This run uses the IHP SG13G2 PDK with a modified .lib file. The gates' delay, capacitance and power values were changed, so the results differ from those of the original IHP SG13G2. The other PDK files (.lef, .gds, wire RC) are unchanged.

[config.mk]
export PLATFORM = ihp-sg13g2
export DESIGN_NAME = regfile_dump_reader
export DESIGN_NICKNAME = d
export VERILOG_FILES = /design/src/rtl/regfile_dump_reader.sv
export SDC_FILE = /design/constraint.sdc
export NUM_CORES = 1
export LEC_CHECK = 0
export BUFFER_PORTS_ARGS = -buffer_cell sg13g2_buf_2
export CAP_MARGIN = 40
export CELL_PAD_IN_SITES_DETAIL_PLACEMENT = 0
export CELL_PAD_IN_SITES_GLOBAL_PLACEMENT = 1
export CORE_MARGIN = 20
export CORE_UTILIZATION = 44
export CTS_CLUSTER_DIAMETER = 100
export DETAILED_ROUTE_END_ITERATION = 6
export LIB_FILES = /design/modified/sg13g2_stdcell_typ_1p20V_25C.lib
export PLACE_DENSITY_LB_ADDON = 0.05
export REMOVE_ABC_BUFFERS = 1
export SLEW_MARGIN = 20
export SYNTH_ARGS = -nofsm -noshare
export SYNTH_HDL_FRONTEND = slang
export SYNTH_SLANG_ARGS = --single-unit
[constraint.sdc]
create_clock -name clk -period 1.85 [get_ports clk]
set_clock_uncertainty 0.1 [all_clocks]
set_input_delay 0.185 -clock clk [delete_from_list [all_inputs] [get_ports clk]]
set_output_delay 0.185 -clock clk [all_outputs]
set_load 0.01 [all_outputs]
[src/rtl/regfile_dump_reader.sv]
// ---------------------------------------------------------------------------
// regfile_dump_reader
//
// Sequential read-out engine for the 16 x 8-bit RegisterFile. A start command
// latches an inclusive register range (wrapping 15 -> 0). For each register
// it issues one DumpReg strobe, captures the byte returned on rf_out the
// following cycle, and presents it on a valid/ready byte stream.
//
// Optional feature (macro DUMP_CHECKSUM_EN): after the last data beat an
// extra beat carrying the XOR of all bytes dumped in this run is sent, and
// dout_last marks that checksum beat instead of the last data beat.
//
// Ports:
//   clk        in   1  system clock, rising edge
//   reset      in   1  asynchronous reset, active low
//   start      in   1  begin a dump (sampled only when idle)
//   first_reg  in   4  first register index (sampled with start)
//   last_reg   in   4  last register index, inclusive (sampled with start)
//   rf_out     in   8  RegisterFile read data, valid the cycle after DumpReg
//   DumpReg    out  1  read strobe to RegisterFile
//   RegNumber  out  4  register index to RegisterFile
//   dout       out  8  streamed byte
//   dout_valid out  1  dout holds a valid beat
//   dout_ready in   1  consumer accepts the beat
//   dout_last  out  1  final beat of the dump
//   busy       out  1  dump in progress
//   done       out  1  one-cycle completion pulse
// ---------------------------------------------------------------------------
module regfile_dump_reader (
   input  logic       clk,
   input  logic       reset,
   input  logic       start,
   input  logic [3:0] first_reg,
   input  logic [3:0] last_reg,
   input  logic [7:0] rf_out,
   output logic       DumpReg,
   output logic [3:0] RegNumber,
   output logic [7:0] dout,
   output logic       dout_valid,
   input  logic       dout_ready,
   output logic       dout_last,
   output logic       busy,
   output logic       done
);

`ifdef DUMP_CHECKSUM_EN
   typedef enum logic [2:0] {ST_IDLE, ST_REQ, ST_WAIT, ST_SEND, ST_DONE, ST_CHK} state_t;
`else
   typedef enum logic [2:0] {ST_IDLE, ST_REQ, ST_WAIT, ST_SEND, ST_DONE} state_t;
`endif

   state_t     state_q, state_d;
   logic [3:0] idx_q, idx_d;
   logic [3:0] end_q, end_d;
   logic [7:0] dout_q, dout_d;
   logic       dout_valid_q, dout_valid_d;
   logic       dout_last_q, dout_last_d;
   logic       dump_reg_q, dump_reg_d;
   logic [3:0] reg_number_q, reg_number_d;
   logic       busy_q, busy_d;
   logic       done_q, done_d;
`ifdef DUMP_CHECKSUM_EN
   logic [7:0] csum_q, csum_d;
`endif

   // All outputs are computed one cycle ahead so that every port is driven
   // straight from a flop; the index advances at the handshake so the next
   // REQ already carries the incremented register number.
   always_comb begin
      state_d      = state_q;
      idx_d        = idx_q;
      end_d        = end_q;
      dout_d       = dout_q;
      dout_valid_d = dout_valid_q;
      dout_last_d  = dout_last_q;
      dump_reg_d   = 1'b0;
      reg_number_d = reg_number_q;
      busy_d       = busy_q;
      done_d       = 1'b0;
`ifdef DUMP_CHECKSUM_EN
      csum_d       = csum_q;
`endif

      case (state_q)
         ST_IDLE: begin
            if (start) begin
               idx_d        = first_reg;
               end_d        = last_reg;
               dump_reg_d   = 1'b1;
               reg_number_d = first_reg;
               busy_d       = 1'b1;
               state_d      = ST_REQ;
`ifdef DUMP_CHECKSUM_EN
               csum_d       = 8'h00;
`endif
            end
         end

         ST_REQ: begin
            state_d = ST_WAIT;
         end

         ST_WAIT: begin
            dout_d       = rf_out;
            dout_valid_d = 1'b1;
`ifdef DUMP_CHECKSUM_EN
            dout_last_d  = 1'b0;
            csum_d       = csum_q ^ rf_out;
`else
            dout_last_d  = (idx_q == end_q);
`endif
            state_d      = ST_SEND;
         end

         ST_SEND: begin
            if (dout_ready) begin
               dout_valid_d = 1'b0;
               dout_last_d  = 1'b0;
               if (idx_q == end_q) begin
`ifdef DUMP_CHECKSUM_EN
                  dout_d       = csum_q;
                  dout_valid_d = 1'b1;
                  dout_last_d  = 1'b1;
                  state_d      = ST_CHK;
`else
                  done_d       = 1'b1;
                  state_d      = ST_DONE;
`endif
               end else begin
                  idx_d        = idx_q + 4'd1;
                  dump_reg_d   = 1'b1;
                  reg_number_d = idx_q + 4'd1;
                  state_d      = ST_REQ;
               end
            end
         end

`ifdef DUMP_CHECKSUM_EN
         ST_CHK: begin
            if (dout_ready) begin
               dout_valid_d = 1'b0;
               dout_last_d  = 1'b0;
               done_d       = 1'b1;
               state_d      = ST_DONE;
            end
         end
`endif

         ST_DONE: begin
            busy_d  = 1'b0;
            state_d = ST_IDLE;
         end

         default: begin
            state_d = ST_IDLE;
            busy_d  = 1'b0;
         end
      endcase
   end

   always_ff @(posedge clk or negedge reset) begin
      if (!reset) begin
         state_q      <= ST_IDLE;
         idx_q        <= 4'd0;
         end_q        <= 4'd0;
         dout_q       <= 8'h00;
         dout_valid_q <= 1'b0;
         dout_last_q  <= 1'b0;
         dump_reg_q   <= 1'b0;
         reg_number_q <= 4'd0;
         busy_q       <= 1'b0;
         done_q       <= 1'b0;
`ifdef DUMP_CHECKSUM_EN
         csum_q       <= 8'h00;
`endif
      end else begin
         state_q      <= state_d;
         idx_q        <= idx_d;
         end_q        <= end_d;
         dout_q       <= dout_d;
         dout_valid_q <= dout_valid_d;
         dout_last_q  <= dout_last_d;
         dump_reg_q   <= dump_reg_d;
         reg_number_q <= reg_number_d;
         busy_q       <= busy_d;
         done_q       <= done_d;
`ifdef DUMP_CHECKSUM_EN
         csum_q       <= csum_d;
`endif
      end
   end

   assign DumpReg    = dump_reg_q;
   assign RegNumber  = reg_number_q;
   assign dout       = dout_q;
   assign dout_valid = dout_valid_q;
   assign dout_last  = dout_last_q;
   assign busy       = busy_q;
   assign done       = done_q;

endmodule

[ihp-sg13g2_excerpts/config.mk]
# Excerpt of ihp-sg13g2/config.mk
# A value set with ?= is a default, which the design's own settings replace.
export DONT_USE_CELLS += \
sg13g2_lgcp_1 \
sg13g2_sighold \
sg13g2_slgcp_1 \
sg13g2_dfrbp_2
export MIN_ROUTING_LAYER    ?= Metal2
export MAX_ROUTING_LAYER    ?= Metal5
[ihp-sg13g2_excerpts/tech.lef]
# Excerpt of ihp-sg13g2/lef/sg13g2_tech.lef
LAYER Metal1
  TYPE ROUTING ;
  DIRECTION HORIZONTAL ;
  PITCH 0.42 ;
  WIDTH 0.16 ;
END Metal1
LAYER Metal2
  TYPE ROUTING ;
  DIRECTION VERTICAL ;
  PITCH 0.48 ;
  WIDTH 0.20 ;
END Metal2
LAYER Metal3
  TYPE ROUTING ;
  DIRECTION HORIZONTAL ;
  PITCH 0.42 ;
  WIDTH 0.20 ;
END Metal3
LAYER Metal4
  TYPE ROUTING ;
  DIRECTION VERTICAL ;
  PITCH 0.48 ;
  WIDTH 0.20 ;
END Metal4
LAYER Metal5
  TYPE ROUTING ;
  DIRECTION HORIZONTAL ;
  PITCH 0.42 ;
  WIDTH 0.20 ;
END Metal5
# Excerpt of ihp-sg13g2/lef/sg13g2_stdcell.lef
SITE CoreSite
  CLASS CORE ;
  SIZE 0.48 BY 3.78 ;
END CoreSite
[ihp-sg13g2_excerpts/setRC.tcl]
# Excerpt of ihp-sg13g2/setRC.tcl
# kohm/um and pF/um, for estimates until the routed wires are extracted.
set_layer_rc -layer Metal2 -resistance 2.53519E-03 -capacitance 1.69121E-04
set_layer_rc -layer Metal3 -resistance 1.54329E-03 -capacitance 1.82832E-04
set_layer_rc -layer Metal4 -resistance 6.31424E-04 -capacitance 1.66454E-04
set_layer_rc -layer Metal5 -resistance 6.84051E-04 -capacitance 8.57431E-05
set_wire_rc -signal -resistance 2.07259E-03 -capacitance 1.73072E-04
set_wire_rc -clock -resistance 2.48603E-03 -capacitance 1.44812E-04
[ihp-sg13g2_excerpts/modified/cells.lib]
/* modified .lib (not the original values) */
/* An excerpt, not the whole library; the values are the modified ones that the flow read. It holds,
   for a selection of cell families, the type with the most total area after synthesis of the first
   run. It also covers part of the worst setup path after synthesis of the first run. Delay tables
   are given for some arcs of that path, cut to the rows and columns near its slews and loads. Of an
   arc's conditions, only those that set its delay on the path are kept. Further tables are
   examples, with their first few index points only. Everything else is left out. */
/* /design/modified/sg13g2_stdcell_typ_1p20V_25C.lib (modified) */
library (sg13g2_stdcell_typ_1p20V_25C) {
  delay_model : table_lookup;
  capacitive_load_unit (1,pf);
  leakage_power_unit : "1pW";
  time_unit : "1ns";
  voltage_unit : "1V";
  nom_voltage : 1.2;
  power_lut_template (POWER_7x7ds1) {
    variable_1 : input_transition_time;
    variable_2 : total_output_net_capacitance;
  }
  lu_table_template (TIMING_DELAY_7x7ds1) {
    variable_1 : input_net_transition;
    variable_2 : total_output_net_capacitance;
  }
  power_lut_template (passive_POWER_7x1ds1) {
    variable_1 : input_transition_time;
  }
  cell (sg13g2_a21o_1) {
    area : 12.7008;
    cell_leakage_power : 91.8117;
    pin (X) {
      direction : "output";
      function : "((A1*A2)+B1)";
      max_capacitance : 0.3;
    }
    pin (A1) {
      direction : "input";
      capacitance : 0.00244582;
      rise_capacitance : 0.00243898;
      fall_capacitance : 0.00245267;
    }
    pin (A2) {
      direction : "input";
      capacitance : 0.00252661;
      rise_capacitance : 0.00256625;
      fall_capacitance : 0.00248695;
    }
    pin (B1) {
      direction : "input";
      capacitance : 0.00236847;
      rise_capacitance : 0.00242636;
      fall_capacitance : 0.00231058;
    }
  }
  cell (sg13g2_a22oi_1) {
    area : 10.8486;
    pin (Y) {
      direction : "output";
      function : "!((A1*A2)+(B1*B2))";
      max_capacitance : 0.3;
      timing () {
        related_pin : "B1";
        timing_sense : negative_unate;
        timing_type : combinational;
        when : "(A1 * !A2)";
        cell_rise (TIMING_DELAY_7x7ds1) {
          index_1 ("0.174, 0.3294, 0.6408");
          index_2 ("0.001, 0.0234");
          values ( \
            "0.0791707, 0.189533", \
            "0.100302, 0.234412", \
            "0.129182, 0.303845" \
          );
        }
      }
    }
    pin (A1) {
      direction : "input";
      capacitance : 0.00279325;
      rise_capacitance : 0.00277251;
      fall_capacitance : 0.00281399;
    }
    pin (A2) {
      direction : "input";
      capacitance : 0.00278612;
      rise_capacitance : 0.00283235;
      fall_capacitance : 0.0027399;
    }
    pin (B1) {
      direction : "input";
      capacitance : 0.00273408;
      rise_capacitance : 0.00285754;
      fall_capacitance : 0.00261063;
    }
    pin (B2) {
      direction : "input";
      capacitance : 0.00271385;
      rise_capacitance : 0.00277091;
      fall_capacitance : 0.0026568;
    }
  }
  cell (sg13g2_and2_1) {
    area : 9.072;
    cell_leakage_power : 115.592;
    pin (X) {
      direction : "output";
      function : "(A*B)";
      max_capacitance : 0.3;
      timing () {
        related_pin : "A";
        timing_sense : positive_unate;
        timing_type : combinational;
        cell_rise (TIMING_DELAY_7x7ds1) {
          index_1 ("0.0186, 0.0966, 0.174");
          index_2 ("0.001, 0.0234, 0.039");
          values ( \
            "0.053038, 0.108066, 0.143028", \
            "0.0787898, 0.134596, 0.169498", \
            "0.0956888, 0.152156, 0.187238" \
          );
        }
      }
    }
    pin (A) {
      direction : "input";
      capacitance : 0.00244086;
      rise_capacitance : 0.0024426;
      fall_capacitance : 0.00243911;
    }
    pin (B) {
      direction : "input";
      capacitance : 0.00243468;
      rise_capacitance : 0.00248592;
      fall_capacitance : 0.00238343;
    }
  }
  cell (sg13g2_buf_8) {
    area : 23.5872;
    cell_leakage_power : 270.149;
    pin (X) {
      direction : "output";
      function : "A";
      max_capacitance : 2.4;
      timing () {
        related_pin : "A";
        timing_sense : positive_unate;
        timing_type : combinational;
        cell_rise (TIMING_DELAY_7x7ds1) {
          index_1 ("0.0186, 0.0966");
          index_2 ("0.001, 0.1872");
          values ( \
            "0.0575465, 0.132572", \
            "0.0964889, 0.172726" \
          );
        }
      }
    }
    pin (A) {
      direction : "input";
      capacitance : 0.00642433;
      rise_capacitance : 0.00653164;
      fall_capacitance : 0.00631704;
    }
  }
  cell (sg13g2_dfrbpq_1) {
    area : 48.9888;
    cell_leakage_power : 209.312;
    pin (Q) {
      direction : "output";
      function : "IQ";
      max_capacitance : 0.3;
      timing () {
        related_pin : "CLK";
        timing_sense : non_unate;
        timing_type : rising_edge;
        cell_rise (TIMING_DELAY_7x7ds1) {
          index_1 ("0.0186, 0.0966");
          index_2 ("0.001, 0.0234");
          values ( \
            "0.129739, 0.183891", \
            "0.160923, 0.215553" \
          );
        }
      }
    }
    pin (CLK) {
      direction : "input";
      capacitance : 0.00271429;
      rise_capacitance : 0.00290996;
      fall_capacitance : 0.002486;
      internal_power () {
        rise_power (passive_POWER_7x1ds1) {
          index_1 ("0.0186, 0.0966");
          values ( \
            "0.00883744, 0.0085284" \
          );
        }
      }
    }
    pin (D) {
      direction : "input";
      capacitance : 0.00139123;
      rise_capacitance : 0.00138134;
      fall_capacitance : 0.00140113;
    }
    pin (RESET_B) {
      direction : "input";
      capacitance : 0.00498493;
      rise_capacitance : 0.00499466;
      fall_capacitance : 0.00497681;
    }
    ff (IQ,IQN) {
      clear : "RESET_B'";
      clocked_on : "CLK";
      next_state : "D";
    }
  }
  cell (sg13g2_inv_1) {
    area : 5.4432;
    cell_leakage_power : 40.322;
    pin (Y) {
      direction : "output";
      function : "!(A)";
      max_capacitance : 0.3;
      timing () {
        related_pin : "A";
        timing_sense : negative_unate;
        timing_type : combinational;
        cell_rise (TIMING_DELAY_7x7ds1) {
          index_1 ("0.0186, 0.0966, 0.174");
          index_2 ("0.001, 0.0234, 0.039");
          values ( \
            "0.0178913, 0.0738603, 0.111479", \
            "0.0346551, 0.11082, 0.149938", \
            "0.0430296, 0.140096, 0.183776" \
          );
        }
      }
    }
    pin (A) {
      direction : "input";
      capacitance : 0.00309685;
      rise_capacitance : 0.00315274;
      fall_capacitance : 0.00304097;
    }
  }
  cell (sg13g2_mux2_1) {
    area : 18.144;
    cell_leakage_power : 179.827;
    pin (X) {
      direction : "output";
      function : "(!S*A0)+(S*A1)";
      max_capacitance : 0.3;
      timing () {
        related_pin : "A0";
        timing_sense : positive_unate;
        timing_type : combinational;
        cell_rise (TIMING_DELAY_7x7ds1) {
          index_1 ("0.0186, 0.0966");
          index_2 ("0.001, 0.0234");
          values ( \
            "0.0513233, 0.0972002", \
            "0.0743939, 0.120487" \
          );
        }
      }
      internal_power () {
        related_pin : "S";
        rise_power (POWER_7x7ds1) {
          index_1 ("0.0186, 0.0966, 0.174");
          index_2 ("0.001, 0.0234");
          values ( \
            "0.00943984, 0.00983566", \
            "0.00934485, 0.0097206", \
            "0.0093124, 0.00961452" \
          );
        }
      }
    }
    pin (A0) {
      direction : "input";
      capacitance : 0.00283616;
      rise_capacitance : 0.00287947;
      fall_capacitance : 0.00279284;
    }
    pin (A1) {
      direction : "input";
      capacitance : 0.0029423;
      rise_capacitance : 0.00298544;
      fall_capacitance : 0.00289917;
    }
    pin (S) {
      direction : "input";
      capacitance : 0.00515132;
      rise_capacitance : 0.00519852;
      fall_capacitance : 0.00510411;
    }
  }
  cell (sg13g2_nand2_1) {
    area : 7.2576;
    cell_leakage_power : 68.2463;
    pin (Y) {
      direction : "output";
      function : "!(A*B)";
      max_capacitance : 0.3;
    }
    pin (A) {
      direction : "input";
      capacitance : 0.00314566;
      rise_capacitance : 0.00319113;
      fall_capacitance : 0.0031002;
    }
    pin (B) {
      direction : "input";
      capacitance : 0.00324615;
      rise_capacitance : 0.00337467;
      fall_capacitance : 0.00311762;
    }
  }
  cell (sg13g2_nand4_1) {
    area : 10.8864;
    pin (Y) {
      direction : "output";
      function : "!(A*B*C*D)";
      max_capacitance : 0.3;
      timing () {
        related_pin : "A";
        timing_sense : negative_unate;
        timing_type : combinational;
        cell_fall (TIMING_DELAY_7x7ds1) {
          index_1 ("0.0186, 0.0966");
          index_2 ("0.001, 0.0234, 0.039");
          values ( \
            "0.0434281, 0.17952, 0.272623", \
            "0.0632957, 0.204821, 0.298273" \
          );
        }
      }
    }
    pin (A) {
      direction : "input";
      capacitance : 0.00312942;
      rise_capacitance : 0.00316369;
      fall_capacitance : 0.00309514;
    }
    pin (B) {
      direction : "input";
      capacitance : 0.00328127;
      rise_capacitance : 0.00338661;
      fall_capacitance : 0.00317592;
    }
    pin (C) {
      direction : "input";
      capacitance : 0.00330169;
      rise_capacitance : 0.00342088;
      fall_capacitance : 0.00318249;
    }
    pin (D) {
      direction : "input";
      capacitance : 0.00326928;
      rise_capacitance : 0.00340218;
      fall_capacitance : 0.00313639;
    }
  }
  cell (sg13g2_nor2_1) {
    area : 7.2576;
    cell_leakage_power : 38.1448;
    pin (Y) {
      direction : "output";
      function : "!(A+B)";
      max_capacitance : 0.3;
    }
    pin (A) {
      direction : "input";
      capacitance : 0.00301027;
      rise_capacitance : 0.00298206;
      fall_capacitance : 0.00303849;
    }
    pin (B) {
      direction : "input";
      capacitance : 0.00288987;
      rise_capacitance : 0.00296284;
      fall_capacitance : 0.00281689;
    }
  }
  cell (sg13g2_nor2b_1) {
    area : 9.072;
    pin (Y) {
      direction : "output";
      function : "!(A+!B_N)";
      max_capacitance : 0.3;
      timing () {
        related_pin : "A";
        timing_sense : negative_unate;
        timing_type : combinational;
        cell_fall (TIMING_DELAY_7x7ds1) {
          index_1 ("0.0186, 0.0966, 0.174");
          index_2 ("0.001, 0.0234");
          values ( \
            "0.0194598, 0.0656041", \
            "0.0383405, 0.106611", \
            "0.0484884, 0.137194" \
          );
        }
      }
    }
    pin (A) {
      direction : "input";
      capacitance : 0.00289425;
      rise_capacitance : 0.00296741;
      fall_capacitance : 0.00282108;
    }
    pin (B_N) {
      direction : "input";
      capacitance : 0.00224327;
      rise_capacitance : 0.00227317;
      fall_capacitance : 0.00221338;
    }
  }
  cell (sg13g2_o21ai_1) {
    area : 9.072;
    cell_leakage_power : 92.4472;
    pin (Y) {
      direction : "output";
      function : "!((A1+A2)*B1)";
      max_capacitance : 0.3;
      timing () {
        related_pin : "A1";
        timing_sense : negative_unate;
        timing_type : combinational;
        cell_rise (TIMING_DELAY_7x7ds1) {
          index_1 ("0.0186, 0.0966");
          index_2 ("0.001, 0.0234");
          values ( \
            "0.0427786, 0.143121", \
            "0.0610229, 0.16386" \
          );
        }
      }
    }
    pin (A1) {
      direction : "input";
      capacitance : 0.00374242;
      rise_capacitance : 0.00384524;
      fall_capacitance : 0.0036396;
    }
    pin (A2) {
      direction : "input";
      capacitance : 0.00370807;
      rise_capacitance : 0.00391557;
      fall_capacitance : 0.00350056;
    }
    pin (B1) {
      direction : "input";
      capacitance : 0.00356269;
      rise_capacitance : 0.00366258;
      fall_capacitance : 0.0034628;
    }
  }
  cell (sg13g2_or3_1) {
    area : 12.7008;
    cell_leakage_power : 47.55;
    pin (X) {
      direction : "output";
      function : "(A+B+C)";
      max_capacitance : 0.3;
      timing () {
        related_pin : "A";
        timing_sense : positive_unate;
        timing_type : combinational;
        cell_rise (TIMING_DELAY_7x7ds1) {
          index_1 ("0.0186, 0.0966, 0.174");
          index_2 ("0.001, 0.0234");
          values ( \
            "0.0419617, 0.0859281", \
            "0.0685373, 0.11276", \
            "0.0866053, 0.131538" \
          );
        }
      }
    }
    pin (A) {
      direction : "input";
      capacitance : 0.0022051;
      rise_capacitance : 0.00221409;
      fall_capacitance : 0.00219611;
    }
    pin (B) {
      direction : "input";
      capacitance : 0.00214849;
      rise_capacitance : 0.00217972;
      fall_capacitance : 0.00211725;
    }
    pin (C) {
      direction : "input";
      capacitance : 0.00204262;
      rise_capacitance : 0.00212448;
      fall_capacitance : 0.00196076;
    }
  }
  cell (sg13g2_xnor2_1) {
    area : 14.5152;
    cell_leakage_power : 97.3835;
    pin (Y) {
      direction : "output";
      function : "!(A^B)";
      max_capacitance : 0.3;
      timing () {
        related_pin : "A";
        timing_sense : positive_unate;
        timing_type : combinational;
        when : "B";
        cell_rise (TIMING_DELAY_7x7ds1) {
          index_1 ("0.0186, 0.0966");
          index_2 ("0.001, 0.0234");
          values ( \
            "0.0525059, 0.10145", \
            "0.0748152, 0.124469" \
          );
        }
      }
      internal_power () {
        related_pin : "B";
        rise_power (POWER_7x7ds1) {
          index_1 ("0.0186, 0.0966");
          index_2 ("0.001, 0.0234, 0.039");
          values ( \
            "0.00684101, 0.00681258, 0.00665737", \
            "0.00655102, 0.0066866, 0.00665366" \
          );
        }
      }
    }
    pin (A) {
      direction : "input";
      capacitance : 0.00556557;
      rise_capacitance : 0.00559843;
      fall_capacitance : 0.00553271;
    }
    pin (B) {
      direction : "input";
      capacitance : 0.00503743;
      rise_capacitance : 0.00505851;
      fall_capacitance : 0.00501634;
    }
  }
}
Results with the modified .lib:
### Cells and area after synthesis of the first run, for the excerpt's cell types

Cells by type:

| cell type | number | area of all instances (µm²) |
|---|---|---|
| dfrbpq_1 | 24 | 1175.7 |
| mux2_1 | 12 | 217.7 |
| xnor2_1 | 4 | 58.1 |
| nand2_1 | 7 | 50.8 |
| buf_8 | 2 | 47.2 |
| o21ai_1 | 5 | 45.4 |
| nor2_1 | 6 | 43.5 |
| a21o_1 | 3 | 38.1 |
| or3_1 | 3 | 38.1 |
| inv_1 | 6 | 32.7 |
| nor2b_1 | 3 | 27.2 |
| a22oi_1 | 2 | 21.7 |
| and2_1 | 2 | 18.1 |
| nand4_1 | 1 | 10.9 |
| types not in the excerpt (11) | 21 | 228.6 |
| total | 101 | 2053.8 |

### Cell delays on the worst setup path before layout of the first run

No wires, ideal clock.

| launch | value |
|---|---|
| path type | register -> register |
| clock arrival at the launching flip-flop | 0.0000 ns |

Arcs:

| cell type | arc | transitions | input transition (ns) | fanout | output load (pF) | arc delay (ns) | output arrival (ns) |
|---|---|---|---|---|---|---|---|
| dfrbpq_1 | CLK to Q | rise to rise | 0.0000 | 2 | 0.0165 | 0.1598 | 0.1598 |
| buf_8 | A to X | rise to rise | 0.0637 | 6 | 0.0214 | 0.0884 | 0.2481 |
| xnor2_1 | A to Y | rise to rise | 0.0270 | 1 | 0.0032 | 0.0596 | 0.3078 |
| nand4_1 | A to Y | rise to fall | 0.0427 | 6 | 0.0200 | 0.1663 | 0.4741 |
| a22oi_1 | B1 to Y | fall to rise | 0.1892 | 1 | 0.0030 | 0.0911 | 0.5652 |
| nor2b_1 | A to Y | rise to fall | 0.0674 | 1 | 0.0023 | 0.0348 | 0.6000 |
| a21o_1 | B1 to X | fall to fall | 0.0219 | 1 | 0.0014 | 0.0676 | 0.6677 |

| end of the path | value |
|---|---|
| arrival | 0.6677 ns |
| data required time | 1.6532 ns |
| path slack | 0.9856 ns |

Results with the modified .lib:
==> results of run 1 <==
==> report_power, final <==
part / total, uW / switching [uW] / internal (uW)
clock: 156 / 101 / 55.7
sequential: 923 / 107 / 816
combinational: 581 / 262 / 319
total: 1660 / 469 / 1190
==> timing repair <==
| action | CTS | global route |
|---|---|---|
| hold endpoints to repair | 0 | 1 |
| setup endpoints to repair | 0 | 0 |
| hold buffers | 0 | 1 |
==> synthesized netlist by cell type, drive strengths merged <==
cell type and instances:
dfrbpq 24, mux2 12, nand2 8, nor2 8, inv 6, buf 5
o21ai 5, a21oi 4, or3 4, xnor2 4, a21o 3, nand3 3
nor2b 3, a22oi 2, and2 2, nand2b 2, nor3 2, a221oi 1
nand3b 1, nand4 1, or2 1
==> state kept, by name, summed over array words and instances (netlist names) <==
register / count
busy: 1
done: 1
dout_last: 1
dout_valid: 1
state_q: 3
RegNumber: 4
DumpReg: 1
end_q: 4
dout: 8
==> through the flow <==
stage / util [%] / hold slack, ns / setup WS (ns)
detailed placement: 53.3 / 0.117 / 0.830
global placement: 53.3 / 0.113 / 0.872
floorplan: - / 0.125 / 1.01
finish: 54.7 / 0.0286 / 0.827
CTS: 54.3 / 0.0218 / 0.814
global route: 54.7 / 0.000645 / 0.742
==> layout by cell type (no fill, tap or decap), drive strengths merged <==
master	instances
o21ai	5
inv	6
xnor2	4
nand3	3
nor2	8
nor2b	3
a221oi	1
buf	47
a22oi	2
nand2	8
dfrbpq	24
mux2	12
nand4	1
dlygate4sd3	1
or2	1
or3	4
a21oi	4
and2	2
a21o	3
nand2b	2
nor3	2
nand3b	1
==> worst max-delay path, cell delays in order (launching register included) <==
cell,delay (ns)
dfrbpq_1,0.22
nor2b_1,0.15
and2_1,0.12
buf_1,0.20
mux2_1,0.14
==> cells by family after synthesis <==
logic type                after synthesis  share of synthesized area, %
AOI/OAI and AO/OA                      15                          7.59
xor gates and xnor gates                4                          2.83
buffers and inverters                  11                          6.01
DFF                                    24                          57.2
muxes                                  12                          10.6
and+or+nand+nor                        35                          15.7
==> area by class of cell <==
type | instances | share of cell area (%)
timing repair buffer | 43 | 16.1
inverter | 6 | 1.36
multi-input combinational | 66 | 31.5
clock buffer | 5 | 1.89
sequential | 24 | 49.1
==> per-layer routing <==
metal | track usage [%] | vias up | part of all wire, % | wire length [microns]
Metal1 | - | 445 | - | -
Metal2 | 10.7 | 365 | 52 | 1860
Metal3 | 7.68 | 0 | 48 | 1750
Metal4 | 0 | 0 | 0 | 0
Metal5 | 0 | - | 0 | 0
==> worst paths after layout <==
path                             startpoint        end  slack (ns)
max in group asynchronous             reset    dout[0]        1.09
worst max-delay path             state_q[1]    dout[5]        0.83
worst max register to register   state_q[1]    dout[5]        0.83
worst min register to register    dout_last  dout_last        0.13
worst min-delay path            last_reg[1]   end_q[1]        0.03
min in group asynchronous             reset   end_q[2]        0.05
==> results.json, run 1 <==
{
  "drt_wl_total_microns": 3600,
  "drv_fanout": 0,
  "clockBufferDepth": 2,
  "yosysSeqAreaShare_pct": 57.2,
  "drive_gt1_share_pct": 31.9,
  "drtPass1Iterations": 4,
  "cts_tree": "done",
  "yosysWarningCount": 1,
  "power_uw": 1660,
  "drt-wirelength-per-cell_microns": 25.0,
  "fin_crit_ns": 1.02,
  "worstPathMaxFanout": 7,
  "ff_latch_area_sq_um": 1180,
  "drc": 0,
  "max_freq_ghz": 0.978,
  "track_usage_pct": 4.51,
  "grt_first_pass_wirelength_microns": 5630,
  "hold_class": "primary input to flip-flop",
  "cts-root-buf": "buf_2",
  "setup_violations": 0,
  "post-synth-top-area-cell": "dfrbpq_1",
  "avgSynthCellArea_sq_um": 20.3,
  "area_growth_pct": 16.6,
  "yosys.cell_types.count": 25,
  "multi_input_area_sq_um": 755,
  "clk_pin_slew_ns": 0.07,
  "place_congestion": 0.551,
  "ctsResizeCount": 0,
  "cp.required_ns": 1.86,
  "status": "completed",
  "antenna_cells": 0,
  "overflow": 0,
  "fin_crit_sh_pct": 55.3,
  "final_cells": 144,
  "nWellTaps": 0,
  "ys_ff_latch": 24,
  "start_util_pct": 46.9,
  "maxCapViolCount": 0,
  "fp-row-count": 17,
  "worst_pin_slew_ns": 0.295,
  "netlist_area_sq_um": 2050,
  "post-cts-setup-buffers": 0,
  "synth_cells": 101,
  "rsz0062_at_grt": "no",
  "viasPerCell": 5.63,
  "grt_start_max_net_pins": 9,
  "fin_area_sq_um": 2400,
  "core_area_sq_um": 4380,
  "yosys-top-cells-area": "dfrbpq_1, mux2_1, xnor2_1",
  "cp.arrival_ns": 1.04,
  "hpwl_microns": 2900,
  "path_class": "flip-flop to flip-flop",
  "port_buffers": 36,
  "ant_nets": 0,
  "vias": 810,
  "clkSinkCount": 24,
  "antenna_found_initial": 0,
  "num-fill-cells": 250,
  "rr_worst_depth": 4,
  "synth_top_area_share_pct": 57.2,
  "fin_nets": 166,
  "grt_pass1_vias": 869,
  "relSlewSlack_pct": 88.2,
  "vdd_drop_max_v": 0.00437,
  "clk_latency_ns": 0.20,
  "cp-start-kind": "flip-flop",
  "power.density_nw_per_um2": 693,
  "die_w_microns": 108,
  "end_kind": "flip-flop",
  "timing_hold_violations_final": 0,
  "p_leak_uw": 0.0622,
  "totalNegativeSetupSlack_ns": 0,
  "drt-initial-drc-count": 19,
  "io-pin-count": 37,
  "htree_levels": 2,
  "place_area_sq_um": 2330,
  "post-place-cells": 138,
  "die_height_microns": 108,
  "hold_depth": 2,
  "cts_made_buffers": 5,
  "drv_slew": 0,
  "die-area_sq_um": 11700
}
No activity file was read; power rests on OpenSTA's default activity.
==> run 2: changes to the inputs <==
--- a/config.mk
+++ b/config.mk
@@ -5,12 +5,13 @@
 export SDC_FILE = /design/constraint.sdc
 export NUM_CORES = 1
 export LEC_CHECK = 0
+export ABC_AREA = 1
 export BUFFER_PORTS_ARGS = -buffer_cell sg13g2_buf_2
 export CAP_MARGIN = 40
 export CELL_PAD_IN_SITES_DETAIL_PLACEMENT = 0
 export CELL_PAD_IN_SITES_GLOBAL_PLACEMENT = 1
 export CORE_MARGIN = 20
-export CORE_UTILIZATION = 44
+export CORE_UTILIZATION = 41
 export CTS_CLUSTER_DIAMETER = 100
 export DETAILED_ROUTE_END_ITERATION = 6
 export LIB_FILES = /design/modified/sg13g2_stdcell_typ_1p20V_25C.lib
==> constraint.sdc (replaced) <==
create_clock -name clk -period 1 [get_ports clk]
set_clock_uncertainty 0.1 [all_clocks]
set_input_delay 0.1 -clock clk [delete_from_list [all_inputs] [get_ports clk]]
set_output_delay 0.1 -clock clk [all_outputs]
set_load 0.01 [all_outputs]
Results with the modified .lib:
==> run 2 against run 1 <==
Power rose by 110%. Setup slack got worse by 0.77 ns. Global-route usage barely moved. Largest power group unchanged. Critical endpoint is now RegNumber[0].
==> results.json, run 2 <==
{
  "track_usage_pct": 4.53,
  "hold_class": "primary input to flip-flop",
  "synth_top_area_share_pct": 57.4,
  "yosysWarningCount": 1,
  "worstPathMaxFanout": 5,
  "viasPerCell": 5.11,
  "die_height_microns": 111,
  "power_uw": 3410,
  "cts_tree": "done",
  "place_congestion": 0.499,
  "ant_nets": 0,
  "fin_crit_ns": 0.938,
  "cp-start-kind": "primary input",
  "cp.required_ns": 1.00,
  "crit_chain": "dlygate4sd3_1 > buf_2 > inv_1 > nand3_1 > nand2_1 > nor2b_2 > nand2_2 > nand2_1 > nand2_1",
  "cts_made_buffers": 5,
  "start_util_pct": 45.5,
  "rsz0062_at_grt": "no",
  "timing_hold_violations_final": 0,
  "port_buffers": 36,
  "cts-root-buf": "buf_4",
  "avgSynthCellArea_sq_um": 18.8,
  "overflow": 0,
  "top_layer": "Metal4",
  "synth_flop_cell": "dfrbpq_1",
  "drt-initial-drc-count": 23,
  "ys_ff_latch": 24,
  "drt_wl_total_microns": 3720,
  "yosys-top-cells-area": "dfrbpq_1, mux2_1, nand2_1",
  "cp.arrival_ns": 0.94,
  "htree_levels": 2,
  "fin_nets": 191,
  "io-pin-count": 37,
  "clockBufferDepth": 2,
  "ctsResizeCount": 0,
  "wl_metal3_microns": 1790,
  "end_kind": "flip-flop",
  "drv_fanout": 0,
  "max_freq_ghz": 1.07,
  "path_class": "primary input to flip-flop",
  "die-area_sq_um": 12300,
  "drc": 0,
  "drt-wirelength-per-cell_microns": 22.0,
  "hpwl_microns": 2990,
  "layout_setup_ws_ns": 0.0619,
  "drv_slew": 0,
  "clk_pin_slew_ns": 0.04,
  "clkSinkCount": 24,
  "grt_start_max_net_pins": 9,
  "final_common_cell": "buf_2",
  "final_util_pct": 59.4,
  "vdd_drop_max_v": 0.0144,
  "core_area_sq_um": 4500,
  "fp-row-count": 17,
  "maxCapViolCount": 0,
  "totalNegativeSetupSlack_ns": 0,
  "drtPass1Iterations": 4,
  "num-fill-cells": 243,
  "drive_gt1_share_pct": 28.4,
  "die_w_microns": 111,
  "wl_metal4_microns": 27,
  "relSlewSlack_pct": 91.4,
  "slowest_delay_ns": 0.37,
  "grt_first_pass_wirelength_microns": 5970,
  "fin_area_sq_um": 2670,
  "final_cell_mix": "buf_2, dfrbpq_1, nand2_1, dlygate4sd3_1, mux2_1",
  "antenna_cells": 0,
  "wl_metal2_microns": 1910,
  "fin_crit_sh_pct": 93.8,
  "post-synth-top-area-cell": "dfrbpq_1",
  "cp_slowest_cell": "dlygate4sd3_1",
  "p_leak_uw": 0.0604,
  "synth_common_cells": "dfrbpq_1, nand2_1, mux2_1",
  "power.density_nw_per_um2": 1280,
  "yosys.cell_types.count": 20,
  "dpl_worst_slack_ns": 0.103,
  "antenna_found_initial": 0,
  "largest_reg_flops": 8,
  "area_growth_pct": 30.6,
  "netlist_area_sq_um": 2050,
  "nWellTaps": 0,
  "vias": 863,
  "path_common_cell": "nand2_1",
  "worst_pin_slew_ns": 0.216,
  "place_area_sq_um": 2390,
  "clk_latency_ns": 0.19,
  "yosysSeqAreaShare_pct": 57.4,
  "status": "completed",
  "grt_pass1_vias": 973,
  "setup_violations": 0,
  "synth_cells": 109
}
## run 2: final timing paths
kind,start,to,slack (ns),depth (start not counted)
max,dout_ready,RegNumber[0],0.06,9
min,first_reg[2],RegNumber[2],0.02,5
max reg2reg,state_q[2],RegNumber[3],0.11,7
min reg2reg,dout_last,dout_last,0.13,2
max in group asynchronous,reset,RegNumber[3],0.52,2
min in group asynchronous,reset,dout[0],0.04,1
## run 2: per-layer routing
| metal | GRT usage [%] | up-vias |
|---|---|---|
| Metal1 | - | 496 |
| Metal2 | 10.8 | 362 |
| Metal3 | 7.71 | 5 |
| Metal4 | 0 | 0 |
| Metal5 | 0 | - |
## run 2: what timing repair did
action / 4_1_cts / 5_1_grt
endpoints found under the hold margin: 14 / 0
endpoints found under the setup margin: 0 / 0
hold buffers: 13 / 0
setup buffers: 0 / 0
## run 2: power by group
part	switching [uW]	internal, uW
Combinational	683	671
Sequential	156	1530
Clock	181	189
Total	1020	2390
## run 2: area by class of cell
cell class | instances | area, sq um | share of cell area, %
timing repair buffer | 59 | 615 | 23.0
multi-input combinational | 72 | 760 | 28.4
clock buffer | 5 | 72.6 | 2.71
inverter | 9 | 50.8 | 1.90
sequential | 24 | 1180 | 44.0
## run 2: cell families after synthesis
logic type | Yosys count | synth area share, %
compound gates | 8 | 3.54
mux | 12 | 10.6
flops | 24 | 57.4
simple gates | 46 | 18.7
xor+xnor | 6 | 4.25
buf+inv | 13 | 5.49
## run 2: metrics by stage
step / cells / hold slack, ns
floorplan: 105 / 0.0805
global placement: 151 / 0.117
detailed placement: 151 / 0.117
CTS: 169 / 0.00821
global route: 169 / 0.0156
finish: 169 / 0.0184
## run 2: worst max-delay path, delay by kind of cell
kind | cells | cell delay [ns]
simple gates | 6 | 0.34
buf+inv | 3 | 0.50
==> run 3: changes to the inputs <==
--- a/config.mk
+++ b/config.mk
@@ -16,7 +16,6 @@
 export DETAILED_ROUTE_END_ITERATION = 6
 export LIB_FILES = /design/modified/sg13g2_stdcell_typ_1p20V_25C.lib
 export PLACE_DENSITY_LB_ADDON = 0.05
-export REMOVE_ABC_BUFFERS = 1
 export SLEW_MARGIN = 20
 export SYNTH_ARGS = -nofsm -noshare
 export SYNTH_HDL_FRONTEND = slang
Results with the modified .lib:
==> run 3 against run 2 <==
Core utilization rose by 0.52 points. Non-clock buffer count is 2 higher. Clock-buffer cell count unchanged. Via count is 1.5% higher. Final cell count rose by 1.2%. Flip-flop and latch count unchanged. Wire length rose by 1.9%. Combinational power hardly changed. First-iteration DRC count fell by 26%. Final area increased by 0.88%.
==> results.json, run 3 (synthesis gave the netlist of run 2 again) <==
{
  "status": "completed",
  "drt_wl_total_microns": 3790,
  "final_util_pct": 59.9,
  "drive_gt1_share_pct": 28.1,
  "grt_first_pass_wirelength_microns": 5930,
  "htree_levels": 2,
  "final_common_cell": "buf_2",
  "drc": 0,
  "cp_slowest_cell": "dlygate4sd3_1",
  "clockBufferDepth": 2,
  "holdWs_ns": 0.0119,
  "max_freq_ghz": 1.09,
  "track_usage_pct": 4.53,
  "core_area_sq_um": 4500,
  "io-pin-count": 37,
  "drv_fanout": 0,
  "top_layer": "Metal4",
  "drv_slew": 0,
  "ant_nets": 0,
  "drt-initial-drc-count": 17,
  "relSlewSlack_pct": 91.9,
  "fin_crit_sh_pct": 91.6,
  "vdd_drop_max_v": 0.0238,
  "area_growth_pct": 31.7,
  "path_class": "primary input to flip-flop",
  "cts_tree": "done",
  "final_cell_mix": "buf_2, dfrbpq_1, nand2_1, dlygate4sd3_1, mux2_1",
  "hold_class": "primary input to flip-flop",
  "totalNegativeSetupSlack_ns": 0,
  "slowest_delay_ns": 0.36,
  "drt-wirelength-per-cell_microns": 22.2,
  "p_leak_uw": 0.0601,
  "rsz0062_at_grt": "no",
  "hpwl_microns": 2900,
  "viasPerCell": 5.12,
  "place_congestion": 0.513,
  "overflow": 0,
  "start_util_pct": 45.5,
  "grt_start_max_net_pins": 9,
  "cp-start-kind": "primary input",
  "antenna_cells": 0,
  "power.density_nw_per_um2": 1270,
  "largest_reg_flops": 8,
  "worst_pin_slew_ns": 0.204,
  "die_height_microns": 111,
  "setup_violations": 0,
  "wl_metal2_microns": 1960,
  "fp-row-count": 17,
  "antenna_found_initial": 0,
  "nWellTaps": 0,
  "synth_nets": 129,
  "crit_chain": "dlygate4sd3_1 > buf_2 > inv_2 > nand3_1 > nand2_1 > nor2b_2 > nand2_2 > nand2_1 > nand2_1",
  "port_buffers": 36,
  "cp.required_ns": 1.00,
  "die_w_microns": 111,
  "vias": 876,
  "cts_made_buffers": 5,
  "fin_nets": 193,
  "crit_family": "buffers and inverters",
  "maxCapViolCount": 0,
  "clk_latency_ns": 0.19,
  "wl_metal3_microns": 1810,
  "worstPathMaxFanout": 5,
  "grt_pass1_vias": 972,
  "clkSinkCount": 24,
  "path_buf_inv": 3,
  "rrSetupSlack_ns": 0.09,
  "path_common_cell": "nand2_1",
  "power_uw": 3420,
  "wl_metal4_microns": 28,
  "cts-root-buf": "buf_4",
  "clk_pin_slew_ns": 0.04,
  "cp.arrival_ns": 0.92,
  "timing_hold_violations_final": 0,
  "drtPass1Iterations": 4,
  "die-area_sq_um": 12300,
  "end_kind": "flip-flop",
  "fin_crit_ns": 0.916
}
[run 3: cell types whose count changed in the layout (fill, tap and decap cells not counted)]
cell,delta
buf_2,-1
dlygate4sd3_1,+1
inv_2,+1
inv_1,-1
buf_1,+2
[run 3: layer usage]
| metal | vias up | global-route usage [%] |
|---|---|---|
| Metal1 | 496 | - |
| Metal2 | 378 | 10.8 |
| Metal3 | 2 | 7.71 |
| Metal4 | 0 | 0 |
| Metal5 | - | 0 |
[run 3: per-stage QoR]
step                instances  area [sq um]  worst slack [ns]
global placement          152          2400             0.107
floorplan                 109          2050             0.166
CTS                       171          2700            0.0729
global route              171          2700            0.0113
detailed placement        152          2400             0.116
finish                    171          2700            0.0837
[run 3: worst register-to-register path: cells and delay by family, from the launching register on]
kind	cells	stage delay [ns]
DFF	1	0.17
and+or+nand+nor	7	0.56
[run 3: report_power, final]
part           internal, uW  switching (uW)  total (uW)
clock network           190             183         373
logic                   672             688        1360
registers              1530             157        1690
[run 3: what timing repair did]
action	CTS	global route
endpoints found under the setup margin	0	1
setup buffers	0	0
gates resized for setup	0	1
endpoints found under the hold margin	16	0
hold buffers	14	0
[run 3: final timing paths]
path / from / endpoint / depth (start not counted)
worst max-delay path: dout_ready / RegNumber[1] / 9
worst min-delay path: first_reg[0] / RegNumber[0] / 5
worst max register to register: state_q[2] / RegNumber[1] / 7
worst min register to register: dout_last / dout_last / 2
max in group asynchronous: reset / busy / 3
min in group asynchronous: reset / dout[7] / 2
[run 3: final cells by class]
cell class / instances / area, sq um
flip-flops and latches: 24 / 1180
repair buffers: 61 / 637
multi-input cells: 72 / 760
fillers: 243 / 1810
clock buffers: 5 / 72.6
inverters: 9 / 52.6
